`config.mk`:
```
export PLATFORM = asap7
export DESIGN_NAME = pc_stack
export DESIGN_NICKNAME = d
export VERILOG_FILES = /design/src/rtl/pc_stack.sv
export SDC_FILE = /design/constraint.sdc
export NUM_CORES = 1
export LEC_CHECK = 0
export ABC_AREA = 1
export CORE_ASPECT_RATIO = 1.75
export CORE_UTILIZATION = 55
export CORNER = TC
export CTS_CLUSTER_DIAMETER = 50
export DETAILED_ROUTE_END_ITERATION = 10
export DONT_BUFFER_PORTS = 1
export GPL_ROUTABILITY_DRIVEN = 0
export PLACE_DENSITY = 0.73
export SLEW_MARGIN = 20
export SYNTH_ARGS = -nofsm -noshare
export SYNTH_HDL_FRONTEND = slang
export SYNTH_SLANG_ARGS = --single-unit
```
`constraint.sdc`:
```
# times in ps, capacitances in fF
create_clock -name clk -period 429 [get_ports clk]
set_input_delay 64.35 -clock clk [delete_from_list [all_inputs] [get_ports clk]]
set_output_delay 64.35 -clock clk [all_outputs]
set_load 3 [all_outputs]
```
`src/rtl/pc_stack.sv`:
```
// Program-counter stack for the fetch stage: one active PC per call level, DEPTH levels.
// Optional macro PC_STACK_REL_EN adds pc_rel for PC-relative set/call targets.
module pc_stack #(
   parameter int PC_W  = 9,
   parameter int DEPTH = 8,
   localparam int PTR_W = $clog2(DEPTH)
) (
   input  logic             clk,
   input  logic             rst_n,
   input  logic             pc_inc,
   input  logic             pc_set,
   input  logic             pc_call,
   input  logic             pc_ret,
`ifdef PC_STACK_REL_EN
   input  logic             pc_rel,
`endif
   input  logic [PC_W-1:0]  pc_set_value,
   input  logic             err_clr,
   output logic [PC_W-1:0]  pc_out,
   output logic [PTR_W-1:0] level,
   output logic             full,
   output logic             empty,
   output logic             ovf,
   output logic             unf,
   output logic             err
);

   localparam logic [PTR_W-1:0] LAST_LEVEL = PTR_W'(DEPTH - 1);

   logic [PC_W-1:0] slot [DEPTH];
   logic [PC_W-1:0] target;
   logic [PC_W-1:0] pc_next_seq;

   assign pc_out      = slot[level];
   assign pc_next_seq = pc_out + PC_W'(1);
   assign full        = (level == LAST_LEVEL);
   assign empty       = (level == '0);

`ifdef PC_STACK_REL_EN
   // Adding the raw value modulo 2**PC_W is the same as adding its sign-extended form.
   assign target = pc_rel ? (pc_out + pc_set_value) : pc_set_value;
`else
   assign target = pc_set_value;
`endif

   // One action per cycle by priority; a new error in the err_clr cycle wins over the clear.
   always_ff @(posedge clk) begin
      if (!rst_n) begin
         for (int i = 0; i < DEPTH; i++) begin
            slot[i] <= '0;
         end
         level <= '0;
         ovf   <= 1'b0;
         unf   <= 1'b0;
         err   <= 1'b0;
      end else begin
         if (err_clr) begin
            ovf <= 1'b0;
            unf <= 1'b0;
            err <= 1'b0;
         end
         if (pc_call && pc_ret) begin
            err <= 1'b1;
         end else if (pc_call) begin
            if (full) begin
               ovf <= 1'b1;
               err <= 1'b1;
            end else begin
               slot[level]                 <= pc_next_seq;
               slot[level + PTR_W'(1)]     <= target;
               level                       <= level + PTR_W'(1);
            end
         end else if (pc_ret) begin
            if (empty) begin
               unf <= 1'b1;
               err <= 1'b1;
            end else begin
               level <= level - PTR_W'(1);
            end
         end else if (pc_set) begin
            slot[level] <= target;
         end else if (pc_inc) begin
            slot[level] <= pc_next_seq;
         end
      end
   end

endmodule

```
==> metrics.md <==
| Metric | Value |
|---|---|
| Status | complete, no violations |
| Synth top area cells | DFFHQNx1 (29%), OAI21x1 (15%), AOI22x1 (10%) |
| Compound-gate portion of the synthesized area | 37.1% |
| Die Wd | 11.2 µm |
| Cts repair resizes | 0 |
| Average cell area after synthesis | 0.121 µm² |
| Type of element capturing the critical path | primary output |
| Adder and majority gate portion of the synthesized area | 0% |
| Max Clk Rate | 2330 MHz |
| Total detailed-routing wirelength | 1960 µm |
| Type of origin of the critical path | register |
| Detailed-placement wirelength estimate | 1370 µm |
| Layout Nets | 715 |
| Proportion of synthesized chip area in sequential cells | 28.7% |
| Global route total overflow | 0 |
| Cell Area, Placed | 83.6 µm² |
| Crit path buffers/inverters | 3 |
| Post-route clock period utilization | 99.9% |
| Clk slew on worst S/H paths | 25 ps |
| Number of clock sinks | 81 |
| Total power per unit cell area | 6280 mW/mm² |
| Share of cells above drive strength 1 | 15.8% |
| Arrival @ worst endpoint | 364 ps |
| Number of remaining DRC errors | 0 |
| Worst min-delay path category | primary input to register |
| Quantity of I/O buffers inserted on ports | 0 |
| Worst Path Max Fanout | 58 |
| Transition time at the pin with the least slew margin | 146 ps |
| Clock buffers created by TritonCTS | 9 |
| Floorplan core area | 146 µm² |
| Unrepaired setup endpoints after global routing | no |
| Leak Pwr | 79.5 nW |
| I/O pin total | 33 |
| Highest cell delay on the worst timing path | 76 ps |
| Max-slew violation count | 0 |
| Slew HR | 54.5% |
| Final setup violating endpoints | 0 |
| TritonRoute pass-1 iters | 5 |
| Post-synthesis instance area | 82.3 µm² |
| Global-route usage over all layers | 12.0% |
| Initial standard-cell utilization of the core | 56.3% |
| Number of instances in the synthesized netlist | 682 |
| Startpoint-to-endpoint class of the critical path | register to primary output |
| Top cells by count, synth | INVx1 (124), OAI21x1 (104), DFFHQNx1 (81), NOR2x1 (66), AOI22x1 (59) |
| Highest ir drop seen on vdd | 2.03 mV |
| H-Tree Depth | 3 |
| Area share of the leading cell type in the synthesized netlist | 28.7% |
| Number of nets with antenna violations after routing | 0 |
| Place WS | 44.7 ps |
| Fin util | 59.3% |
| Ordered cell list for the critical path | BUFx10, AO21x1, AO21x1, AOI21x1, AOI21x1, INVx1, BUFx3 |
| Final total negative setup slack | 0 ps |
| CP max-delay cell | DFFHQNx2 |
| Maximum number of pins on one net before global-route repair | 59 |
| Library cell with the highest instance count after synthesis | INVx1 |
| Family with the most delay on the worst path | compound AO/OA/AOI/OAI gates |
| Total vias in the final route | 5904 |
| FFs w/ async S/R, synth | 0% |
| Synth Register Bits | 81 |
| Hold Vio Cnt, Final | 0 |
| Number of unique standard cell types used by synthesis | 30 |
| Die Area | 204 µm² |
| Dominant register cell in the synthesized netlist | DFFHQNx1 |
| Root buffer cell | BUFx4 |
| Row Count | 59 |
| Time the worst path needs with I/O delays and setup | 429 ps |
| Global-route wire length before repair | 2950 µm |
| Layout-stage area growth over the synthesis result | 5.44% |
| Violation count after the first detailed-routing iteration | 92 |
| Simple-Gate Fraction of Synth Area | 21.2% |
| Vertical die dimension | 18.2 µm |
| Max-Cap Viols | 0 |
| Post-DR wirelength/cell | 2.39 µm |
| Synthesis Warnings | 1 |
| PnR worst setup slack | 0.359 ps |
| Mapped Nets | 698 |
| CTS tree | done |
| Clock insertion delay at the later pin of the skew report | 65 ps |
| Layout Skew | 4.59 ps |
| Area share of xor/xnor cells in the synthesized design | 0.390% |
| Critical path data required time | 365 ps |
| Cell taking the most area after synthesis | DFFHQNx1 |
| Post-Layout Inst Area | 86.8 µm² |
| Vias/cell | 7.18 |
| Fill cell instance count of the final layout | 809 |
| Vias in the first global route | 5636 |
| Dominant combinational cell family by area after synthesis | compound AO/OA/AOI/OAI gates |
| Number of inserted diodes | 0 |
| Maximum clock insertion buffer count | 2 |
cells by family after synthesis:
group                     count (synthesis)
AOI/OAI and AO/OA                       250
xor gates and xnor gates                  2
buffers and inverters                   169
DFF                                      81
and+or+nand+nor                         180
state kept, by name, indices dropped and copies added, names as in the netlist, named ones only:
name,cells
slot,72
level,3
err,1
ovf,1
unf,1
layout make-up:
type / instances / area, µm² / area share (%)
Tap cell: 118 / 3.44 / 3.97
Multi-Input combinational cell: 432 / 48.3 / 55.7
Timing Repair Buffer: 43 / 3.65 / 4.20
Inverter: 132 / 5.95 / 6.85
Clock inverter: 3 / 0.248 / 0.286
Clock buffer: 13 / 1.52 / 1.75
Sequential cell: 81 / 23.6 / 27.3
worst paths after layout:
path | depth (start not counted) | startpoint | slack [ps] | end
min reg2reg | 1 | slot[0][2] | 60 | slot[0][2]
max reg2reg | 12 | register | 28 | slot[5][8]
min | 2 | pc_set_value[6] | 2 | slot[5][6]
max | 7 | register | 0.4 | pc_out[8]
stage by stage:
| stage | hold slack, ps | power [mW] | instances |
|---|---|---|---|
| 2_1_floorplan | 56.7 | 0.397 | 682 |
| 3_3_place_gp | 58.6 | 0.399 | 786 |
| 3_5_place_dp | 59.5 | 0.400 | 786 |
| 4_1_cts | 0.181 | 0.541 | 812 |
| 5_1_grt | 0.120 | 0.558 | 822 |
| 6_report | 2.38 | 0.545 | 822 |
per-layer routing:
metal | wire length [µm] | track usage [%] | vias up
M6 | 0 | 0 | 2
M5 | 75 | 3.53 | 2
M1 | - | - | 2263
M3 | 1090 | 28.0 | 388
M7 | 2 | 0 | -
M4 | 225 | 3.34 | 65
M2 | 573 | 22.6 | 3184
where the power goes:
| group | switching [mW] | leakage, nW | internal [mW] |
|---|---|---|---|
| clock network | 0.0803 | 2.17 | 0.0670 |
| registers | 0.00783 | 17.9 | 0.236 |
| logic | 0.109 | 59.4 | 0.0444 |
timing repair:
action / in CTS / in global routing
endpoints found under the hold margin: 20 / 25
hold buffers: 10 / 10
setup buffers: 0 / 0
layout by cell type, fill, tap and decap left out, types with 2 or more instances in the layout:
cell type / instances
AOI22x1: 59
DFFHQNx2: 2
OR3x1: 10
INVx1: 124
NAND2x1: 57
BUFx4: 9
AND3x1: 5
BUFx2: 21
BUFx3: 21
AO21x1: 16
OAI22x1: 5
NOR3x1: 6
INVx3: 2
NOR2x1: 66
BUFx10: 3
NAND2x2: 17
AND2x2: 14
NOR2x2: 3
AO22x1: 4
XOR2x2: 2
OAI21x1: 104
DFFHQNx1: 79
INVx2: 7
AOI21x1: 53
OA21x2: 5
AO32x1: 2
Power figures use the tool's default switching activity.
